File: src/rtl/cube_move_sequencer.sv
// Cube-move controller: owns the 162-bit cube, sequences move/undo/redo/scramble commands
// through an external combinational move engine and reports solved state and history counters.
module cube_move_sequencer #(
    parameter int unsigned HIST_DEPTH   = 64,
    parameter int unsigned SCRAMBLE_LEN = 30,
    parameter int unsigned CNT_W        = 10,
    parameter int unsigned CNT_MAX      = 999,
    parameter logic [15:0] LFSR_SEED    = 16'hACE1
) (
    input  logic                         clk,
    input  logic                         rst,
    input  logic                         cmd_valid,
    output logic                         cmd_ready,
    input  logic [1:0]                   cmd_op,
    input  logic [2:0]                   cmd_face,
    input  logic [1:0]                   cmd_rot,
    output logic [2:0]                   eng_face,
    output logic [2:0]                   eng_rot,
    input  logic [161:0]                 eng_next,
    output logic [161:0]                 cube_state,
    output logic                         solved,
    output logic [CNT_W-1:0]             move_count,
    output logic [$clog2(HIST_DEPTH):0]  hist_count,
    output logic [$clog2(HIST_DEPTH):0]  redo_count,
    output logic                         busy
);

    localparam int unsigned PTR_W  = $clog2(HIST_DEPTH);
    localparam int unsigned HC_W   = PTR_W + 1;
    localparam int unsigned CUBE_W = 162;

    localparam logic [1:0] OP_MOVE     = 2'd0;
    localparam logic [1:0] OP_UNDO     = 2'd1;
    localparam logic [1:0] OP_REDO     = 2'd2;
    localparam logic [1:0] OP_SCRAMBLE = 2'd3;

    // Sticker i carries colour i/9 in the solved cube.
    function automatic logic [CUBE_W-1:0] solved_pattern();
        logic [CUBE_W-1:0] p;
        p = '0;
        for (int i = 0; i < 54; i++) begin
            p[3*i +: 3] = 3'(i / 9);
        end
        return p;
    endfunction

    localparam logic [CUBE_W-1:0] SOLVED = solved_pattern();

    typedef enum logic [1:0] {
        S_INIT,
        S_IDLE,
        S_SCRAMBLE,
        S_CHECK
    } state_t;

    state_t            state;
    state_t            state_nxt;
    logic [15:0]       lfsr;
    logic [15:0]       lfsr_nxt;
    logic [7:0]        scr_cnt;
    logic [PTR_W-1:0]  wr_ptr;
    logic [PTR_W-1:0]  ptr_inc;
    logic [PTR_W-1:0]  ptr_dec;
    logic [4:0]        hist_mem [HIST_DEPTH];
    logic [4:0]        undo_entry;
    logic [4:0]        redo_entry;
    logic              accept;
    logic              move_ok;
    logic              undo_ok;
    logic              redo_ok;
    logic [HC_W-1:0]   hist_inc;
    logic [CNT_W-1:0]  mc_inc;
    logic [CNT_W-1:0]  mc_dec;

    assign accept     = cmd_valid && cmd_ready;
    assign ptr_inc    = PTR_W'(wr_ptr + 1'b1);
    assign ptr_dec    = PTR_W'(wr_ptr - 1'b1);
    assign undo_entry = hist_mem[ptr_dec];
    assign redo_entry = hist_mem[wr_ptr];
    assign move_ok    = (cmd_op == OP_MOVE) && (cmd_rot != 2'd0) && (cmd_face < 3'd6);
    assign undo_ok    = (cmd_op == OP_UNDO) && (hist_count != '0);
    assign redo_ok    = (cmd_op == OP_REDO) && (redo_count != '0);
    assign lfsr_nxt   = {1'b0, lfsr[15:1]} ^ (lfsr[0] ? 16'hB400 : 16'h0000);

    // Saturating counter steps; a full history keeps its count while the oldest entry is overwritten.
    assign hist_inc = (hist_count == HC_W'(HIST_DEPTH)) ? hist_count : HC_W'(hist_count + 1'b1);
    assign mc_inc   = (move_count >= CNT_W'(CNT_MAX)) ? move_count : CNT_W'(move_count + 1'b1);
    assign mc_dec   = (move_count == '0) ? move_count : CNT_W'(move_count - 1'b1);

    always_ff @(posedge clk) begin
        if (rst) begin
            state <= S_INIT;
        end else begin
            state <= state_nxt;
        end
    end

    // Next state and engine request.
    always_comb begin
        state_nxt = state;
        eng_face  = 3'd0;
        eng_rot   = 3'd0;
        case (state)
            S_INIT: begin
                state_nxt = S_IDLE;
            end
            S_IDLE: begin
                case (cmd_op)
                    OP_MOVE: begin
                        eng_face = cmd_face;
                        eng_rot  = {1'b0, cmd_rot};
                    end
                    OP_UNDO: begin
                        eng_face = undo_entry[4:2];
                        eng_rot  = {1'b0, 2'(2'd0 - undo_entry[1:0])};
                    end
                    OP_REDO: begin
                        eng_face = redo_entry[4:2];
                        eng_rot  = {1'b0, redo_entry[1:0]};
                    end
                    default: ;
                endcase
                if (accept) begin
                    state_nxt = (cmd_op == OP_SCRAMBLE) ? S_SCRAMBLE : S_CHECK;
                end
            end
            S_SCRAMBLE: begin
                eng_face = (lfsr[2:0] > 3'd5) ? 3'(lfsr[2:0] - 3'd6) : lfsr[2:0];
                eng_rot  = {1'b0, (lfsr[4:3] == 2'd0) ? 2'd1 : lfsr[4:3]};
                if (scr_cnt == 8'(SCRAMBLE_LEN - 1)) begin
                    state_nxt = S_CHECK;
                end
            end
            S_CHECK: begin
                state_nxt = S_IDLE;
            end
            default: state_nxt = S_INIT;
        endcase
    end

    always_ff @(posedge clk) begin
        if (rst) begin
            cube_state <= '0;
            solved     <= 1'b0;
            move_count <= '0;
            hist_count <= '0;
            redo_count <= '0;
            wr_ptr     <= '0;
            scr_cnt    <= '0;
            lfsr       <= LFSR_SEED;
            cmd_ready  <= 1'b0;
            busy       <= 1'b1;
        end else begin
            lfsr      <= lfsr_nxt;
            cmd_ready <= (state_nxt == S_IDLE);
            busy      <= (state_nxt != S_IDLE);
            case (state)
                S_INIT: begin
                    cube_state <= SOLVED;
                    solved     <= 1'b1;
                end
                S_IDLE: begin
                    if (accept) begin
                        if (move_ok) begin
                            cube_state <= eng_next;
                            wr_ptr     <= ptr_inc;
                            hist_count <= hist_inc;
                            redo_count <= '0;
                            move_count <= mc_inc;
                        end else if (undo_ok) begin
                            cube_state <= eng_next;
                            wr_ptr     <= ptr_dec;
                            hist_count <= HC_W'(hist_count - 1'b1);
                            redo_count <= HC_W'(redo_count + 1'b1);
                            move_count <= mc_dec;
                        end else if (redo_ok) begin
                            cube_state <= eng_next;
                            wr_ptr     <= ptr_inc;
                            hist_count <= HC_W'(hist_count + 1'b1);
                            redo_count <= HC_W'(redo_count - 1'b1);
                            move_count <= mc_inc;
                        end else if (cmd_op == OP_SCRAMBLE) begin
                            wr_ptr     <= '0;
                            hist_count <= '0;
                            redo_count <= '0;
                            move_count <= '0;
                            scr_cnt    <= '0;
                        end
                    end
                end
                S_SCRAMBLE: begin
                    cube_state <= eng_next;
                    scr_cnt    <= 8'(scr_cnt + 1'b1);
                end
                S_CHECK: begin
                    solved <= (cube_state == SOLVED);
                end
                default: ;
            endcase
        end
    end

    // History storage; contents are only meaningful below hist_count/redo_count.
    always_ff @(posedge clk) begin
        if ((state == S_IDLE) && accept && move_ok) begin
            hist_mem[wr_ptr] <= {cmd_face, cmd_rot};
        end
    end

endmodule

File: config.mk
export PLATFORM = ihp-sg13g2
export DESIGN_NAME = cube_move_sequencer
export DESIGN_NICKNAME = d
export VERILOG_FILES = /design/src/rtl/cube_move_sequencer.sv
export SDC_FILE = /design/constraint.sdc
export NUM_CORES = 1
export LEC_CHECK = 0
export BUFFER_PORTS_ARGS = -buffer_cell sg13g2_buf_4
export CAP_MARGIN = 10
export CORE_ASPECT_RATIO = 0.7
export CORE_MARGIN = 20
export CORE_UTILIZATION = 45
export CTS_CLUSTER_SIZE = 5
export DETAILED_ROUTE_END_ITERATION = 6
export PLACE_DENSITY = 0.74
export SYNTH_ARGS = -nofsm -noshare
export SYNTH_HDL_FRONTEND = slang
export SYNTH_SLANG_ARGS = --single-unit
File: constraint.sdc
create_clock -name clk -period 2.71 [get_ports clk]
set_input_delay 0.4065 -clock clk [delete_from_list [all_inputs] [get_ports clk]]
set_output_delay 0.4065 -clock clk [all_outputs]
set_load 0.1 [all_outputs]
**Word level (Yosys, flattened, before mapping)**

Memories as Yosys holds them, arrays and structs flattened. A register that Yosys moved wholly into a read port is not among the register bits.
Index checks and enable logic that the tools add are counted.
Widths: inputs -> output; s select.

- Register bits after elaboration: 221
- Latch bits: 0
- RAM bits: 320
- Bits in read-only memories: 0
- Input port bits: 172
- Memories kept: 1

- $add $sub $neg: 11
- Multipliers: 0
- Div/mod/pow operators: 0
- Order comparisons: 3
- Equality and inequality tests: 19
- Shifts and indexed selects: 0
- Mux-type cells: 45
- Bitwise operators: 1
- Reduce and logical (&&, ||, !) cells: 24

Memory list:

| memory | words | width | read ports | clocked after memory_dff | write ports | RTL line | text |
|---|---|---|---|---|---|---|---|
| hist_mem | 64 | 5 | 2 | 1 | 1 | 64 | `logic [4:0] hist_mem [HIST_DEPTH];` |

Operator list:

| operator | number |
|---|---|
| $mux 162 | 4 |
| $pmux 162 s3 | 1 |
| $eq 162x162->1 const B | 1 |
| $mux 10 | 6 |
| $mux 7 | 8 |
| $mux 8 | 5 |
| $mux 6 | 6 |
| $mux 16 | 1 |
| $pmux 8 s2 | 1 |
| $xor 15x16->16 | 1 |
| $add 7x1->7 const B | 2 |
| $reduce_bool 7->1 | 2 |
| $sub 7x1->7 const B | 2 |
| $ne 2x2->1 const B | 6 |
| $pmux 2 s3 | 2 |
| $add 10x1->10 const B | 1 |
| $ge 10x10->1 const B | 1 |
| $logic_not 10->1 | 1 |
| $sub 10x1->10 const B | 1 |
| $pmux 3 s3 | 1 |
| $add 8x1->8 const B | 1 |
| $eq 2x2->1 const B | 4 |
| $eq 8x5->1 const B | 1 |
| $reduce_and 4->1 | 2 |
| 25 further kinds | 42 |

**Longest topological paths before layout**

Gate-level depths: netlist of the first run.

- Depth in word-level cells: 7
- Gate-level depth with buffers: 15
- Gate-level depth less buffers: 8

**Worst setup path after synthesis of the first run**

Ideal clock, no wire load.

- Path type: reg2out
- Start: register (tool-made name)
- End: output port eng_rot[0]
- Arrival: 2,136 ps
- Required time: 2,304 ps
- Setup slack: 167 ps
- Cell stages (with the launch flop): 9
- Path buffers: 3
- Cells stage by stage: dfrbpq_1 > buf_4 > buf_2 > buf_1 > mux4_1 > mux4_1 > mux4_1 > o21ai_1 > nand3_1

RTL lines:

| what | RTL line | text |
|---|---|---|
| to (decl) | 18 | `output logic [2:0] eng_rot,` |

**Worst setup path in the final report of the first run**

- Start: register wr_ptr[1]
- End: output port eng_face[2]

- Word-level cells in the longest chain between the ends: 4

RTL lines:

| what | RTL line | text |
|---|---|---|
| from (decl) | 61 | `logic [PTR_W-1:0] wr_ptr;` |
| from (signal assigned) | 166 | `wr_ptr <= ptr_inc;` |
| from (signal assigned) | 172 | `wr_ptr <= ptr_dec;` |
| from (signal assigned) | 178 | `wr_ptr <= ptr_inc;` |
| $sub 6x1->6 | 77 | `assign ptr_dec = PTR_W'(wr_ptr - 1'b1);` |
| $mem_v2 64x5 | - |  |
| $pmux 3 s3 | 108 | `case (cmd_op)` |
| $pmux 3 s2 | 103 | `case (state)` |
| to (decl) | 17 | `output logic [2:0] eng_face,` |

No other way between the ends.

==> impl_metrics.json, run 1 <==
{
  "worst-slew-pin-transition_ps": 614,
  "p_per_area_nw_per_um2": 330,
  "antenna_found_initial": 0,
  "drt_iter0_markers": 1519,
  "vias": 23700,
  "synth-xor-area-share_pct": 0.429,
  "power.leakage_nw": 3630,
  "required_ps": 2300,
  "cp_max_fo": 8,
  "violations": "max-fanout violations",
  "fmax_mhz": 382,
  "cts_tree": "done",
  "fp.dieW_um": 455,
  "cts_hold_buf": 0,
  "clock_path_buffers": 3,
  "ant_nets": 0,
  "clock_skew_ps": 14.0,
  "placed_cell_area_um2": 63000,
  "synth_area_per_cell_um2": 20.8,
  "crit_type": "register to primary output",
  "clk_root_buffer_cell": "buf_16",
  "timing.rr.end": "cube_state[46]",
  "final_util_pct": 58.2,
  "via_per_inst": 6.42,
  "final_max_slew_viol_count": 0,
  "ys_top_cells_by_area": "dfrbpq_1, mux4_1, mux2_1",
  "holdWs_ps": 235,
  "die-height_um": 330,
  "nFillCells": 5891,
  "mostFrequentLayoutCells": "tiehi, dfrbpq_1, buf_4",
  "drv_cap": 0,
  "metal3_length_um": 67800,
  "period_needed_ps": 2620,
  "first_global_vias": 24500,
  "io_buffers": 365,
  "drt-metal2-wl_um": 65100,
  "status": "finished with violations",
  "critPathCaptureType": "primary output",
  "yosysTopAreaCell": "dfrbpq_1",
  "synthCells": 2601,
  "r2r-start": "redo_count[1]",
  "yosysWarnings": 1,
  "row_count": 76,
  "drc": 0,
  "cts_buffers": 127,
  "first_pass_iters": 6,
  "synth_compound_area_share_pct": 5.37,
  "clk_pin_slew_ps": 20,
  "dieArea_um2": 150000,
  "drv_fanout": 1,
  "nets": 3864,
  "cts_max_level": 4,
  "antenna_cells": 0,
  "drive_gt1_share_pct": 18.3,
  "taps": 0,
  "metal4_length_um": 5850,
  "ir_drop_mv": 10.6,
  "core_region_area_um2": 119000,
  "slew_headroom_pct": 75.5,
  "whs_path_depth": 3,
  "rsz0062_at_grt": "yes",
  "area_growth_pct": 28.0,
  "cp-start-kind": "register",
  "timing.final.crit_share_pct": 96.7,
  "clock_sinks": 547,
  "mostFrequentLayoutCell": "tiehi",
  "reg2reg_slack_ps": 360,
  "synth.distinct_cells": 40,
  "synth-simple-area-share_pct": 14.4,
  "place_congestion": 0.579,
  "synth_top_area_share_pct": 49.5,
  "hp-start": "eng_next[124]",
  "setup_violations": 0,
  "wl_per_cell_um": 37.8,
  "clk_latency_ps": 360,
  "grt_use_total_pct": 11.7,
  "postRouteWirelength_um": 140000,
  "grt_pass1_wl_um": 199000,
  "synth-seq-area-share_pct": 49.5,
  "min_to": "cube_state[124]",
  "initial_utilization_pct": 45.5,
  "finalHoldViolations": 0,
  "synth_mux_area_share_pct": 24.1,
  "hp-class": "input pin to register",
  "dpl.hpwl_um": 112000,
  "p_total_mw": 22.8,
  "syn_area_um2": 54100,
  "num_io_pins": 367,
  "grt_max_degree": 17,
  "top_layer": "Metal5",
  "final_area_um2": 69300,
  "ys_ff_latch": 547,
  "grt.overflow.total": 0,
  "synth_comb_area_leader": "multiplexers",
  "rr_worst_depth": 10,
  "worstPathArrival_ps": 2210
}
[flip-flops by register name (all words and copies together) (netlist names), named ones only]
register    cells
busy            1
scr_cnt         8
solved          1
hist_mem      320
lfsr           16
cube_state    162
cmd_ready       1
state           2
redo_count      7
move_count     10
wr_ptr          6
hist_count      7
[Yosys cell counts, drive strengths merged]
master,count
a21o,8
a21oi,156
a221oi,25
a22oi,43
and2,21
and3,6
and4,4
buf,301
dfrbpq,547
inv,47
mux2,347
mux4,177
nand2,189
nand2b,42
nand3,131
nand3b,7
nand4,21
nor2,186
nor2b,41
nor3,157
nor4,39
o21ai,61
or2,17
or3,5
or4,5
tiehi,1
tielo,1
xnor2,15
xor2,1
[report_power, final]
group	internal (mW)	switching, mW
logic	0.555	1.14
clock network	6.91	2.95
registers	11.2	0.127
total	18.6	4.21
[how the worst max path moves through the flow]
stage,startpoint,endpoint
3_3_place_gp,wr_ptr[1],eng_rot[1]
2_1_floorplan,register,eng_rot[0]
6_report,wr_ptr[1],eng_face[2]
5_1_grt,wr_ptr[2],eng_rot[1]
4_1_cts,register,eng_face[0]
3_5_place_dp,cmd_face[1],hist_mem[58][4]
[stage by stage]
| stage | std cells | TNS [ps] | setup WS, ps |
|---|---|---|---|
| after detailed placement | 3547 | 0 | 39.3 |
| after CTS | 3683 | -1.42 | -1.42 |
| after floorplan | 3147 | 0 | 167 |
| after global routing | 3693 | -85.3 | -49.5 |
| final | 3693 | 0 | 89.9 |
| after global placement | 3547 | 0 | 125 |
[per-layer routing]
layer   global-route usage, %  vias to the layer above
Metal1                      -                    11600
Metal5                  0.206                        -
Metal4                  0.381                       49
Metal2                   26.1                    11200
Metal3                   20.8                      797
[worst max-delay path: stages (launching register included)]
cell and delay, ps:
dfrbpq_2 240, nor2_1 120, xnor2_1 300, buf_4 280, mux4_1 190, mux2_1 160
nand3_1 120, and4_1 110, nor2_1 160, buf_8 160
[logic make-up (layout without fill, tap and decap cells)]
family          Yosys count  count (layout)
xor+xnor                 16              16
mux                     524             524
buf+inv                 348             894
flops                   547             547
simple gates            871             871
other cells               2             548
compound gates          293             293
[layout make-up]
cell class,count,area [um2],area share [%]
Sequential cell,547,26800,38.7
Multi-Input combinational cell,1704,24000,34.6
Timing Repair Buffer,717,8380,12.1
Clock buffer,130,5880,8.48
Tie cell,548,3980,5.74
Inverter,47,259,0.374
[what timing repair did]
action,4_1_cts,5_1_grt
gates cloned,0,0
pin swaps,7,10
endpoints found under the hold margin,0,0
endpoints found under the setup margin,5,5
resized for setup,36,38
setup buffers,6,10
No activity file was read; power rests on OpenSTA's default activity.
==> inputs of run 2 (changes only) <==
CORE_UTILIZATION = 40   (was 45)
HOLD_SLACK_MARGIN = 0.02   (was default)
PLACE_DENSITY = 0.68   (was 0.74)
==> impl_metrics.json, run 2 (synthesized netlist as in run 1, its figures left out) <==
{
  "nets": 3865,
  "taps": 0,
  "cts_tree": "done",
  "fp.dieW_um": 480,
  "timing.rr.end": "cube_state[10]",
  "place_congestion": 0.538,
  "cts_buffers": 127,
  "crit_type": "register to primary output",
  "p_sw_mw": 4.20,
  "p_total_mw": 22.8,
  "p_seq_share_pct": 49.4,
  "timing.final.crit_share_pct": 97.9,
  "wl_per_cell_um": 38.0,
  "hp-class": "input pin to register",
  "drc": 0,
  "cp_common_cell": "buf_2",
  "vias": 23300,
  "power.leakage_nw": 4480,
  "clock_path_buffers": 3,
  "cp_num_cells": 12,
  "postRouteWirelength_um": 140000,
  "holdWs_ps": 238,
  "grt_pass1_wl_um": 199000,
  "critPathCaptureType": "primary output",
  "die-height_um": 348,
  "clk_latency_ps": 370,
  "largest_register_ffs": 320,
  "final_util_pct": 52.2,
  "period_needed_ps": 2650,
  "clkPwrFrac_pct": 43.2,
  "cp_max_fo": 8,
  "cp_num_buf_inv": 5,
  "comb_power_share_pct": 7.4,
  "area_growth_pct": 28.1,
  "hp-start": "eng_next[19]",
  "finalHoldViolations": 0,
  "rsz0062_at_grt": "yes",
  "antenna_found_initial": 0,
  "drive_gt1_share_pct": 18.7,
  "cp_cell_sequence": "buf_1, buf_2, buf_2, buf_2, mux4_1, nor3_1, nor3_1, nor2_2, xnor2_1, nor2_1, o21ai_1, buf_8",
  "core_region_area_um2": 133000,
  "grt_max_degree": 17,
  "p_per_area_nw_per_um2": 329,
  "slowest_stage": "dfrbpq_1",
  "placed_cell_area_um2": 63000,
  "min_to": "cube_state[19]",
  "dpl.cell_count": 3553,
  "antenna_cells": 0,
  "via_per_inst": 6.31,
  "metal4_length_um": 4080,
  "drv_fanout": 1,
  "ir_drop_mv": 7.23,
  "required_ps": 2300,
  "r2r-start": "redo_count[1]",
  "whs_path_depth": 3,
  "final_area_um2": 69300,
  "ant_nets": 0,
  "clk_pin_slew_ps": 20,
  "status": "finished with violations",
  "grt.overflow.total": 0,
  "switching_share_pct": 18.4,
  "worst-slew-pin-transition_ps": 709,
  "violations": "max-fanout violations",
  "top_regs": "hist_mem (320), cube_state (162), lfsr (16)",
  "rr_worst_depth": 10,
  "mostFrequentLayoutCells": "tiehi, dfrbpq_1, buf_4",
  "drv_cap": 0,
  "nFillCells": 7072,
  "drt-metal2-wl_um": 65500,
  "slew_headroom_pct": 71.7,
  "worstPathArrival_ps": 2250,
  "drt_iter0_markers": 1180,
  "dieArea_um2": 167000,
  "final_max_slew_viol_count": 0,
  "metal3_length_um": 70200,
  "reg2reg_slack_ps": 410,
  "initial_utilization_pct": 40.8,
  "clock_skew_ps": 30.1,
  "mostFrequentLayoutCell": "tiehi",
  "cell_internal_pwr_mw": 18.6,
  "crit_start": "wr_ptr[2]",
  "cpPeakStageDelay_ps": 240,
  "dpl.hpwl_um": 113000,
  "fmax_mhz": 377,
  "num_io_pins": 367,
  "first_pass_iters": 5,
  "cp-start-kind": "register",
  "row_count": 80,
  "first_global_vias": 24200,
  "grt_use_total_pct": 10.6,
  "io_buffers": 365,
  "regMostFlops": "hist_mem",
  "final_cells": 3694,
  "setup_violations": 0,
  "cts_hold_buf": 0,
  "crit_family": "buffers and inverters",
  "cts_max_level": 4,
  "clock_sinks": 547,
  "clk_root_buffer_cell": "buf_16"
}
## run 2: cell count changes in the layout (fill, tap and decap cells not counted), sizes merged
cell,delta
buf,+1
## run 2: worst max path at each step
stage / endpoint / slack (ps)
after floorplan: eng_rot[0] / 170
after global placement: eng_face[0] / 230
after detailed placement: eng_face[0] / 210
after CTS: eng_rot[1] / 1
after global routing: eng_rot[1] / -120
final: eng_rot[1] / 60
## run 2: power by group through the flow
stage	registers [mW]	clock network [mW]	logic, mW
2_1_floorplan	11.8	0	0.636
3_3_place_gp	11.4	0	1.65
3_5_place_dp	11.4	0	1.66
4_1_cts	11.3	9.90	1.67
5_1_grt	11.3	10.2	1.79
6_report	11.3	9.85	1.69
## run 2: per-stage QoR
step / setup slack, ps / setup TNS, ps
6_report: 58.1 / 0
5_1_grt: -124 / -318
4_1_cts: 1.10 / 0
3_5_place_dp: 206 / 0
3_3_place_gp: 233 / 0
2_1_floorplan: 167 / 0
## run 2: what timing repair did
item                                    CTS  global route
endpoints found under the setup margin    5             5
setup buffers                             5             7
gates resized for setup                  37            44
pin swaps                                 6            13
## run 2: metal layers
layer | part of all wire, % | up-vias | GRT usage, %
Metal1 | - | 11600 | -
Metal2 | 47 | 11000 | 22.9
Metal3 | 50 | 606 | 19.5
Metal4 | 2.9 | 29 | 0.112
Metal5 | 0.29 | - | 0.0669
## run 2: area by class of cell
type	instances	area [um2]	area share, %
clock buffer	130	5880	8.47
inverter	47	258	0.372
multi-input combinational	1704	24000	34.6
sequential	547	26800	38.7
tie	548	3980	5.74
timing repair buffer	718	8410	12.1
## run 2: worst min-delay path, delay by kind of cell
kind            cells  cell delay (ps)
buf+inv             1               60
simple gates        1               40
compound gates      1               50
